## src/rtl/led_glow_ctrl.sv

```systemverilog
// Timed RGB node-indicator driver: a rising edge on node_flag lights the selected
// LEDs in one colour for GLOW_CYCLES clocks (optionally blinking), then pulses done.
module led_glow_ctrl #(
   parameter int NUM_LEDS    = 3,
   parameter int GLOW_CYCLES = 50_000_000,
   parameter int BLINK_HALF  = 12_500_000
) (
   input  logic                clk_50M,
   input  logic                rst_n,
   input  logic                node_flag,
   input  logic [1:0]          color,
   input  logic [NUM_LEDS-1:0] led_sel,
   input  logic                blink_en,
   output logic [NUM_LEDS-1:0] led_r,
   output logic [NUM_LEDS-1:0] led_g,
   output logic [NUM_LEDS-1:0] led_b,
   output logic                busy,
   output logic                done
);

   // state  | meaning
   // S_IDLE | LEDs dark, waiting for a node request
   // S_GLOW | selected LEDs lit (or blinking) while the glow timer runs down
   localparam logic [0:0] S_IDLE = 1'b0;
   localparam logic [0:0] S_GLOW = 1'b1;

   localparam logic [1:0] COL_OFF   = 2'b00;
   localparam logic [1:0] COL_RED   = 2'b01;
   localparam logic [1:0] COL_BLUE  = 2'b10;
   localparam logic [1:0] COL_GREEN = 2'b11;

   localparam int GW = (GLOW_CYCLES > 1) ? $clog2(GLOW_CYCLES) : 1;
   localparam int BW = (BLINK_HALF  > 1) ? $clog2(BLINK_HALF)  : 1;

   localparam logic [GW-1:0] GLOW_LOAD  = GW'(GLOW_CYCLES - 1);
   localparam logic [BW-1:0] BLINK_LOAD = BW'(BLINK_HALF - 1);

   logic                flag_q;
   logic                trig;
   logic [0:0]          state,     state_nx;
   logic [1:0]          col_q,     col_nx;
   logic [NUM_LEDS-1:0] sel_q,     sel_nx;
   logic                blink_q,   blink_nx;
   logic [GW-1:0]       glow_cnt,  glow_nx;
   logic [BW-1:0]       blink_cnt, bcnt_nx;
   logic                phase,     phase_nx;
   logic                done_nx;
   logic                on_nx;
   logic                glowing_nx;
   logic [NUM_LEDS-1:0] r_nx, g_nx, b_nx;

   assign trig = node_flag & ~flag_q;

   always_comb begin
      state_nx = state;
      col_nx   = col_q;
      sel_nx   = sel_q;
      blink_nx = blink_q;
      glow_nx  = glow_cnt;
      bcnt_nx  = blink_cnt;
      phase_nx = phase;
      done_nx  = 1'b0;

      // A fresh request always wins over a timer expiring in the same cycle.
      if (trig) begin
         if (color != COL_OFF) begin
            state_nx = S_GLOW;
            col_nx   = color;
            sel_nx   = led_sel;
            blink_nx = blink_en;
            glow_nx  = GLOW_LOAD;
            bcnt_nx  = BLINK_LOAD;
            phase_nx = 1'b1;
         end else begin
            state_nx = S_IDLE;
            glow_nx  = '0;
            bcnt_nx  = '0;
            phase_nx = 1'b0;
         end
      end else if (state == S_GLOW) begin
         if (glow_cnt == '0) begin
            state_nx = S_IDLE;
            done_nx  = 1'b1;
            bcnt_nx  = '0;
            phase_nx = 1'b0;
         end else begin
            glow_nx = glow_cnt - GW'(1);
            if (blink_cnt == '0) begin
               bcnt_nx  = BLINK_LOAD;
               phase_nx = ~phase;
            end else begin
               bcnt_nx = blink_cnt - BW'(1);
            end
         end
      end
   end

   // LED pins are registered from next-state values so they change with busy.
   always_comb begin
      glowing_nx = (state_nx == S_GLOW);
      on_nx      = glowing_nx & (phase_nx | ~blink_nx);
      r_nx       = sel_nx & {NUM_LEDS{on_nx & (col_nx == COL_RED)}};
      b_nx       = sel_nx & {NUM_LEDS{on_nx & (col_nx == COL_BLUE)}};
      g_nx       = sel_nx & {NUM_LEDS{on_nx & (col_nx == COL_GREEN)}};
   end

   always_ff @(posedge clk_50M or negedge rst_n) begin
      if (!rst_n) begin
         flag_q    <= 1'b1;
         state     <= S_IDLE;
         col_q     <= COL_OFF;
         sel_q     <= '0;
         blink_q   <= 1'b0;
         glow_cnt  <= '0;
         blink_cnt <= '0;
         phase     <= 1'b0;
         led_r     <= '0;
         led_g     <= '0;
         led_b     <= '0;
         busy      <= 1'b0;
         done      <= 1'b0;
      end else begin
         flag_q    <= node_flag;
         state     <= state_nx;
         col_q     <= col_nx;
         sel_q     <= sel_nx;
         blink_q   <= blink_nx;
         glow_cnt  <= glow_nx;
         blink_cnt <= bcnt_nx;
         phase     <= phase_nx;
         led_r     <= r_nx;
         led_g     <= g_nx;
         led_b     <= b_nx;
         busy      <= glowing_nx;
         done      <= done_nx;
      end
   end

endmodule

```

## config.mk

```make
export PLATFORM = asap7
export DESIGN_NAME = led_glow_ctrl
export DESIGN_NICKNAME = d
export VERILOG_FILES = /design/src/rtl/led_glow_ctrl.sv
export SDC_FILE = /design/constraint.sdc
export NUM_CORES = 1
export LEC_CHECK = 0
export BUFFER_PORTS_ARGS = -buffer_cell BUFx2_ASAP7_75t_R
export CAP_MARGIN = 5
export CORE_MARGIN = 0.5
export CORE_UTILIZATION = 45
export CORNER = TC
export DETAILED_ROUTE_END_ITERATION = 6
export REMOVE_ABC_BUFFERS = 1
export SLEW_MARGIN = 20
export SYNTH_ARGS = -nofsm -noshare
export SYNTH_HDL_FRONTEND = slang
export SYNTH_SLANG_ARGS = --single-unit
```

## constraint.sdc

```tcl
# times in ps, capacitances in fF
create_clock -name clk_50M -period 320 [get_ports clk_50M]
set_clock_uncertainty 15 [all_clocks]
set_input_delay 16 -clock clk_50M [delete_from_list [all_inputs] [get_ports clk_50M]]
set_output_delay 16 -clock clk_50M [all_outputs]
set_load 0.5 [all_outputs]
```

==> results of run 1 <==
[cell usage in the layout (no fill, tap or decap), types with 2 or more instances in the layout]
cell type	instances
INVx3	2
OA22x2	2
AO31x2	4
BUFx2	44
BUFx10	2
AND2x2	19
AO21x2	2
INVx1	44
AND4x2	4
DFFASRHQNx1	69
OAI21x1	12
OAI22x1	6
XOR2x2	2
NOR2x1	10
BUFx6f	5
NAND3x1	6
AND4x1	32
OR3x1	13
OA211x2	15
AOI21x1	14
OR4x1	16
AND5x1	12
AND3x1	26
XNOR2x2	4
TIEHIx1	69
OR5x1	4
OA21x2	18
NAND2x1	28
AO221x1	4
OR2x2	2
BUFx3	45
AO21x1	25
AOI22x1	14
BUFx4	9
[through the flow]
stage | instances | power, mW
2_1_floorplan | 482 | 0.5701
3_3_place_gp | 637 | 0.6628
3_5_place_dp | 637 | 0.6659
4_1_cts | 678 | 0.8595
5_1_grt | 678 | 0.8905
6_report | 678 | 0.8595
[registers in the layout, summed over array words and instances, names as in the netlist, 2 cells and up]
| name | cells |
|---|---|
| sel_q | 3 |
| glow_cnt | 26 |
| led_r | 3 |
| blink_cnt | 24 |
| col_q | 2 |
| led_g | 3 |
| led_b | 3 |
[repair_timing]
action	CTS	global route
hold buffers	25	0
setup buffers	0	0
gates resized for setup	0	1
endpoints found under the setup margin	0	1
hold endpoints to repair	51	0
[where the power goes]
group | leakage, nW | switching, mW | total, mW | internal (mW)
combinational | 40.0 | 0.188 | 0.350 | 0.162
sequential | 11.5 | 0.0438 | 0.320 | 0.276
clock | 2.31 | 0.0964 | 0.189 | 0.0928
total | 53.8 | 0.329 | 0.859 | 0.531
[path summary, 6_finish.rpt]
check | from | slack (ps) | depth (start not counted) | endpoint
hold / removal | node_flag | 4 | 4 | flag_q
min in group asynchronous | rst_n | 11 | 6 | flag_q
setup / recovery | glow_cnt[2] | 9 | 5 | blink_cnt[9]
setup reg to reg | glow_cnt[2] | 9 | 5 | blink_cnt[9]
hold reg to reg | glow_cnt[19] | 46 | 1 | glow_cnt[19]
max in group asynchronous | rst_n | 211 | 6 | state
[final cells by class]
type                            instances  area share
Clock buffer                           12     0.01983
Tap cell                               86     0.03311
Clock inverter                          4    0.004427
Tie cell                               69     0.03985
Multi-Input combinational cell        300      0.4281
Sequential cell                        69      0.3453
Inverter                               44     0.02541
Timing Repair Buffer                   94      0.1039
[cells by family (layout without fill, tap and decap cells)]
group                  Yosys count  count (layout)  synth area share
AND/OR/NAND/NOR                176             176            0.2728
AO/OA/AOI/OAI                  118             118            0.2213
buffers and inverters           78             154           0.07925
flip-flops                      69              69            0.4109
XOR/XNOR                         6               6           0.01512
other                            1              69         0.0006871
[worst max-delay path, cell delays in order, from the launching register on]
cell	delay, ps
DFFASRHQNx1	76
AND4x1	49
AND2x2	33
AND4x1	68
OR3x1	41
OAI22x1	18
[synthesized netlist by cell type (all sizes together)]
master and n:
AND2 20, AND3 26, AND4 36, AND5 12
AO21 27, AO221 4, AO31 4, AOI21 14
AOI22 14, BUF 34, DFFASRHQN 69, INV 44
NAND2 29, NAND3 6, NOR2 11, NOR3 1
OA21 18, OA211 15, OA22 2, OA31 1
OA33 1, OAI21 12, OAI22 6, OR2 2
OR3 13, OR4 16, OR5 4, TIEHI 1
XNOR2 4, XOR2 2
[per-layer routing]
layer,global-route usage,vias up,part of all wire
M7,0,-,0
M6,0,2,0.0022
M5,0.02581,3,0.014
M4,0.01793,23,0.088
M3,0.2074,278,0.50
M2,0.2583,2760,0.39
M1,-,1846,-
==> impl_metrics.ini, run 1 <==
[global_routing]
grt_pass1_wl_um = 2173
grt_overflow = 0
grt_start_max_net_pins = 30
grt_pass1_vias = 4482
grt_usage = 0.1041

[detailed_routing]
route.detailed.drc = 0
wire_per_inst_um = 1.990
wl_m3_um = 679
wirelength_um = 1349
via_per_inst = 7.245
wirelength_m2_um = 527
antenna_left = 0
drt-pass1-iter-count = 4
drt_iter0_markers = 157
num_vias = 4912
wl_m4_um = 119

[yosys]
synth_warnings = 1
avgSynthCellArea_sq_um = 0.1421
ys_ff_latch = 69
ys_types = 38
synth.top_cell.area_share = 0.4109
synth_top_cell_by_area = DFFASRHQNx1
seq_area_frac_synth = 0.4109
synth_cells = 448
yosys-top-cells-area = DFFASRHQNx1, AND4x1, NAND2x1, AND3x1, AO21x1
synth_area_sq_um = 63.66

[floorplan]
die_w_um = 12.89
initial_utilization = 0.4636
fp.dieH_um = 12.89
pin_count = 20
die_area_sq_um = 166.2
coreArea_sq_um = 137.3
rows = 43

[placement]
gp_congestion = 0.5465
place_area_sq_um = 72.07
portBuffers = 19
dp_hpwl_um = 960.4
post-place-ws_ps = 12.57

[clocking]
numClockSinks = 69
path_clk_slew_ps = 24
cts_buffer_depth = 2
cts-buffers-inserted = 9
htreeDepth = 3
insertion_delay_ps = 64
cts_tree = done
clock-root-buffer = BUFx4

[status]
status = finished, final reports clean

[sta]
fin_crit_ps = 311.1
max_freq_mhz = 3214
hold_viol_final = 0
setup_viol = 0
hold_slack_ps = 4.367
rsz0062_at_grt = false
fin_ws_ps = 8.884
finalCritPeriodShare = 0.9722
slew_viol_final = 0
relSlewSlack = 0.5885
finalSetupTns_ps = 0
tightest_slew_ps = 131.7

[layout]
seqCellArea_sq_um = 26.16
drive_above_1_share = 0.3159
design_area_sq_um = 75.74
fin_util = 0.5517
nets = 596
fill_cells = 729
num_antenna_cells = 0
synthToLayoutAreaGrowth_pct = 18.99
multi_input_comb_area_sq_um = 32.43

[pwr]
p_per_area_mw_per_mm2 = 11350
leakagePower_nw = 53.80
vdd_drop_max_v = 0.003845

[worst_setup_path]
cp_max_fo = 12
worst_setup_path_end_kind = flip-flop
arrival_ps = 352
crit_path_start_kind = flip-flop
worstSetupPathType = flip-flop to flip-flop
required_ps = 361

[hold_path]
hold_class = input port to flip-flop

[flow_run]
drv_cap = 0
Note: power is estimated with default switching activity, not from simulation.
==> inputs of run 2 (changes only) <==
--- a/config.mk
+++ b/config.mk
@@ -8,11 +8,11 @@
 export BUFFER_PORTS_ARGS = -buffer_cell BUFx2_ASAP7_75t_R
 export CAP_MARGIN = 5
 export CORE_MARGIN = 0.5
-export CORE_UTILIZATION = 45
+export CORE_UTILIZATION = 30
 export CORNER = TC
 export DETAILED_ROUTE_END_ITERATION = 6
+export PLACE_DENSITY_LB_ADDON = 0.05
 export REMOVE_ABC_BUFFERS = 1
-export SLEW_MARGIN = 20
 export SYNTH_ARGS = -nofsm -noshare
 export SYNTH_HDL_FRONTEND = slang
 export SYNTH_SLANG_ARGS = --single-unit
==> impl_metrics.ini, run 2 (synthesis results as in run 1) <==
[detailed_routing]
wl_m3_um = 738
wirelength_m2_um = 750
num_vias = 5010
wl_m4_um = 67
route.detailed.drc = 0
drt-pass1-iter-count = 4
antenna_left = 0
via_per_inst = 7.007
drt_iter0_markers = 118
wire_per_inst_um = 2.203
wirelength_um = 1575

[floorplan]
die_w_um = 15.57
coreArea_sq_um = 207.9
initial_utilization = 0.3062
rows = 53
fp.dieH_um = 15.57
die_area_sq_um = 242.3
pin_count = 20

[layout]
num_antenna_cells = 0
largest_register_ffs = 26
reg.largest.list = glow_cnt: 26 flops, blink_cnt: 24 flops
final_cell_mix = DFFASRHQNx1, TIEHIx1, BUFx3
synthToLayoutAreaGrowth_pct = 22.33
fill_cells = 1093
regMostFlops = glow_cnt
nets = 613
drive_above_1_share = 0.3350
multi_input_comb_area_sq_um = 32.43
seqCellArea_sq_um = 26.16
fin_util = 0.3746

[sta]
setup_viol = 0
finalCritPeriodShare = 0.9729
fin_ws_ps = 8.663
tightest_slew_ps = 102.0
finalSetupTns_ps = 0
hold_viol_final = 0
hold_slack_ps = 4.540
rsz0062_at_grt = false
fin_crit_ps = 311.3
relSlewSlack = 0.6814
slew_viol_final = 0
max_freq_mhz = 3212

[worst_setup_path]
reg2regPathDepth = 5
worst_r2r_startpoint = blink_cnt[7]
crit_chain = AND4x1, AND2x2, AND5x1, AND5x1, OR3x1
required_ps = 352
arrival_ps = 344
cp_common_cell = AND5x1
worst_setup_path_end_kind = flip-flop
slowest_stage = DFFASRHQNx1
worstSetupPathType = flip-flop to flip-flop
slowest_delay_ps = 69
r2r_end = blink_cnt[19]
r2r_slack_ps = 9
crit_path_start_kind = flip-flop
cp_max_fo = 8

[pwr]
seqPwrFrac = 0.355
vdd_drop_max_v = 0.002300
p_sw_frac = 0.3746
leakagePower_nw = 56.11
p_per_area_mw_per_mm2 = 11510
switching_power_mw = 0.3358
clkPwrFrac = 0.218
intPower_mw = 0.5606
combPwrFrac = 0.427

[clocking]
htreeDepth = 3
numClockSinks = 69
insertion_delay_ps = 64
cts_tree = done
cts-buffers-inserted = 9
cts_buffer_depth = 2
path_clk_slew_ps = 24
clock-root-buffer = BUFx4

[global_routing]
grt_start_max_net_pins = 55
grt_usage = 0.08141
grt_overflow = 0
grt_pass1_wl_um = 2473
grt_pass1_vias = 4575

[hold_path]
hold_class = input port to async pin

[placement]
portBuffers = 19
post-place-ws_ps = 1.296
gp_congestion = 0.5263
dp_hpwl_um = 1100

[flow_run]
drv_cap = 0

[status]
status = finished, final reports clean
## run 2: cell type report
type / instances / area share
clock buffer: 14 / 0.02209
clock inverter: 2 / 0.002060
inverter: 44 / 0.02471
multi-input combinational: 300 / 0.4164
sequential: 69 / 0.3359
tap: 106 / 0.03969
tie: 69 / 0.03876
timing repair buffer: 111 / 0.1204
## run 2: worst max-delay path by stage
stage / start / to / cells past startpoint
after detailed placement: blink_cnt[1] / led_b[0] / 5
after global routing: blink_cnt[7] / led_r[2] / 5
after floorplan: flag_q / blink_cnt[7] / 5
after global placement: blink_cnt[1] / led_g[2] / 5
after CTS: glow_cnt[2] / blink_cnt[16] / 5
final: blink_cnt[7] / blink_cnt[19] / 5
## run 2: power by group through the flow
stage	combinational [mW]	sequential [mW]	clock (mW)
floorplan	0.226	0.344	0
global placement	0.363	0.326	0
detailed placement	0.365	0.325	0
CTS	0.377	0.320	0.201
global route	0.402	0.323	0.210
finish	0.383	0.318	0.195
## run 2: repair_timing
action | 4_1_cts | 5_1_grt
endpoints found under the setup margin | 8 | 15
setup buffers | 3 | 2
gates resized for setup | 0 | 1
hold endpoints to repair | 37 | 0
pin swaps | 1 | 1
hold buffers | 24 | 0
## run 2: routing by layer
layer | vias to the layer above | global-route usage | part of all wire
M1 | 1880 | - | -
M2 | 2947 | 0.2153 | 0.48
M3 | 169 | 0.1513 | 0.47
M4 | 14 | 0.01441 | 0.043
M5 | 0 | 0.01813 | 0.012
M6 | 0 | 0 | 0
M7 | - | 0 | 0
## run 2: metrics by stage
stage	power (mW)	cells	area (sq um)
6_report	0.8964	715	77.87
4_1_cts	0.8967	713	77.68
3_5_place_dp	0.6901	670	73.73
5_1_grt	0.9342	715	77.87
2_1_floorplan	0.5701	482	63.51
3_3_place_gp	0.6896	670	73.73
## run 2: critical path: cells and delay by family (launching register included)
kind | cells | cell delay [ps]
DFF | 1 | 69
and+or+nand+nor | 5 | 208
==> inputs of run 3 (changes only) <==
--- a/config.mk
+++ b/config.mk
@@ -13,6 +13,7 @@
 export DETAILED_ROUTE_END_ITERATION = 6
 export PLACE_DENSITY_LB_ADDON = 0.05
 export REMOVE_ABC_BUFFERS = 1
+export SETUP_SLACK_MARGIN = 30.0
 export SYNTH_ARGS = -nofsm -noshare
 export SYNTH_HDL_FRONTEND = slang
 export SYNTH_SLANG_ARGS = --single-unit
==> impl_metrics.ini, run 3 (synthesis results as in run 1) <==
[clocking]
cts-buffers-inserted = 9
path_clk_slew_ps = 25
clock-root-buffer = BUFx4
insertion_delay_ps = 64
cts_tree = done
cts_buffer_depth = 2
numClockSinks = 69
htreeDepth = 3

[worst_setup_path]
slowest_stage = DFFASRHQNx1
crit_path_start_kind = flip-flop
path_delay_family = simple AND/OR/NAND/NOR gates
worst_r2r_startpoint = glow_cnt[2]
r2r_end = blink_cnt[4]
crit_buf_inv = 1
worst_setup_path_end_kind = flip-flop
crit_chain = AND4x1, NAND2x2, OR4x1, BUFx6f, OA211x2, OA21x2
r2r_slack_ps = 22
worstSetupPathType = flip-flop to flip-flop
reg2regPathDepth = 6
arrival_ps = 342
cp.depth = 6
required_ps = 364
cp_max_fo = 7
slowest_delay_ps = 74

[floorplan]
initial_utilization = 0.3062
coreArea_sq_um = 207.9
die_area_sq_um = 242.3
fp.dieH_um = 15.57
rows = 53
die_w_um = 15.57
pin_count = 20

[detailed_routing]
route.detailed.drc = 0
drt-pass1-iter-count = 4
wirelength_um = 1706
via_per_inst = 7.073
num_vias = 5213
antenna_left = 0
drt_iter0_markers = 110
wire_per_inst_um = 2.315

[status]
status = finished, final reports clean

[layout]
nets = 635
reg.largest.list = glow_cnt: 26 flops, blink_cnt: 24 flops
synthToLayoutAreaGrowth_pct = 27.65
drive_above_1_share = 0.3772
regMostFlops = glow_cnt
num_antenna_cells = 0
layout_commonest_cell = BUFx3
fin_util = 0.3909
largest_register_ffs = 26
final_cell_mix = BUFx3, DFFASRHQNx1, TIEHIx1

[global_routing]
grt_usage = 0.08463
grt_pass1_vias = 4667
grt_overflow = 0
grt_pass1_wl_um = 2549
grt_start_max_net_pins = 55

[sta]
finalSetupTns_ps = 0
rsz0062_at_grt = true
relSlewSlack = 0.6821
finalCritPeriodShare = 0.9300
slew_viol_final = 0
max_freq_mhz = 3360
fin_crit_ps = 297.6
tightest_slew_ps = 101.7
setup_viol = 0
hold_viol_final = 0
fin_ws_ps = 22.39

[pwr]
power_mw = 0.9436
p_per_area_mw_per_mm2 = 11610
leakagePower_nw = 60.12
vdd_drop_max_v = 0.002510

[flow_run]
drv_cap = 0

[placement]
post-place-ws_ps = 1.296
dp_hpwl_um = 1100
gp_congestion = 0.5263
portBuffers = 19

[hold_path]
hold_class = input port to async pin
## run 3: changes by cell type in the layout (fill, tap and decap cells not counted), sizes merged
cell,change
AND4,+2
OA31,+1
AO31,+1
BUF,+18
## run 3: repair_timing
action / in CTS / in global routing
hold buffers: 24 / 0
pin swaps: 12 / 13
cloned: 3 / 2
endpoints found under the hold margin: 37 / 0
resized for setup: 10 / 9
endpoints found under the setup margin: 53 / 45
setup buffers: 15 / 7
## run 3: through the flow
| step | hold slack, ps | std cells | area [sq um] |
|---|---|---|---|
| 2_1_floorplan | -25.67 | 482 | 63.51 |
| 3_3_place_gp | 14.76 | 670 | 73.73 |
| 3_5_place_dp | 14.52 | 670 | 73.73 |
| 4_1_cts | 4.932 | 728 | 79.56 |
| 5_1_grt | 4.054 | 737 | 81.25 |
| 6_report | 4.392 | 737 | 81.25 |
## run 3: layer usage
layer / part of all wire / routed length [um] / global-route usage
M2: 0.45 / 770 / 0.2227
M3: 0.47 / 808 / 0.1574
M4: 0.061 / 104 / 0.01570
M5: 0.012 / 21 / 0.01913
M6: 0 / 0 / 0
M7: 0 / 0 / 0
## run 3: worst max-delay path by stage
stage | from | end | slack (ps)
2_1_floorplan | flag_q | blink_cnt[7] | -60
3_3_place_gp | blink_cnt[1] | led_g[2] | 7
3_5_place_dp | blink_cnt[1] | led_b[0] | 1
4_1_cts | glow_cnt[5] | glow_cnt[18] | 22
5_1_grt | glow_cnt[2] | blink_cnt[10] | 18
6_report | glow_cnt[2] | blink_cnt[4] | 22
## run 3: final cells by class
type	instances	area (sq um)
Clock buffer	14	1.720
Clock inverter	2	0.1604
Fill cell	1109	126.6
Inverter	44	1.939
Multi-Input combinational cell	304	34.16
Sequential cell	69	26.16
Tap cell	106	3.091
Tie cell	69	3.018
Timing Repair Buffer	129	11.01
## run 3: worst register-to-register path, stage by stage (launching register included)
cell and delay (ps):
DFFASRHQNx1 74, AND4x1 47, NAND2x2 13, OR4x1 52
BUFx6f 29, OA211x2 39, OA21x2 24
## run 3: where the power goes
group	total, mW	switching (mW)	internal, mW
registers	0.316	0.0393	0.276
clock network	0.196	0.0953	0.100
logic	0.432	0.221	0.211
total	0.944	0.356	0.588
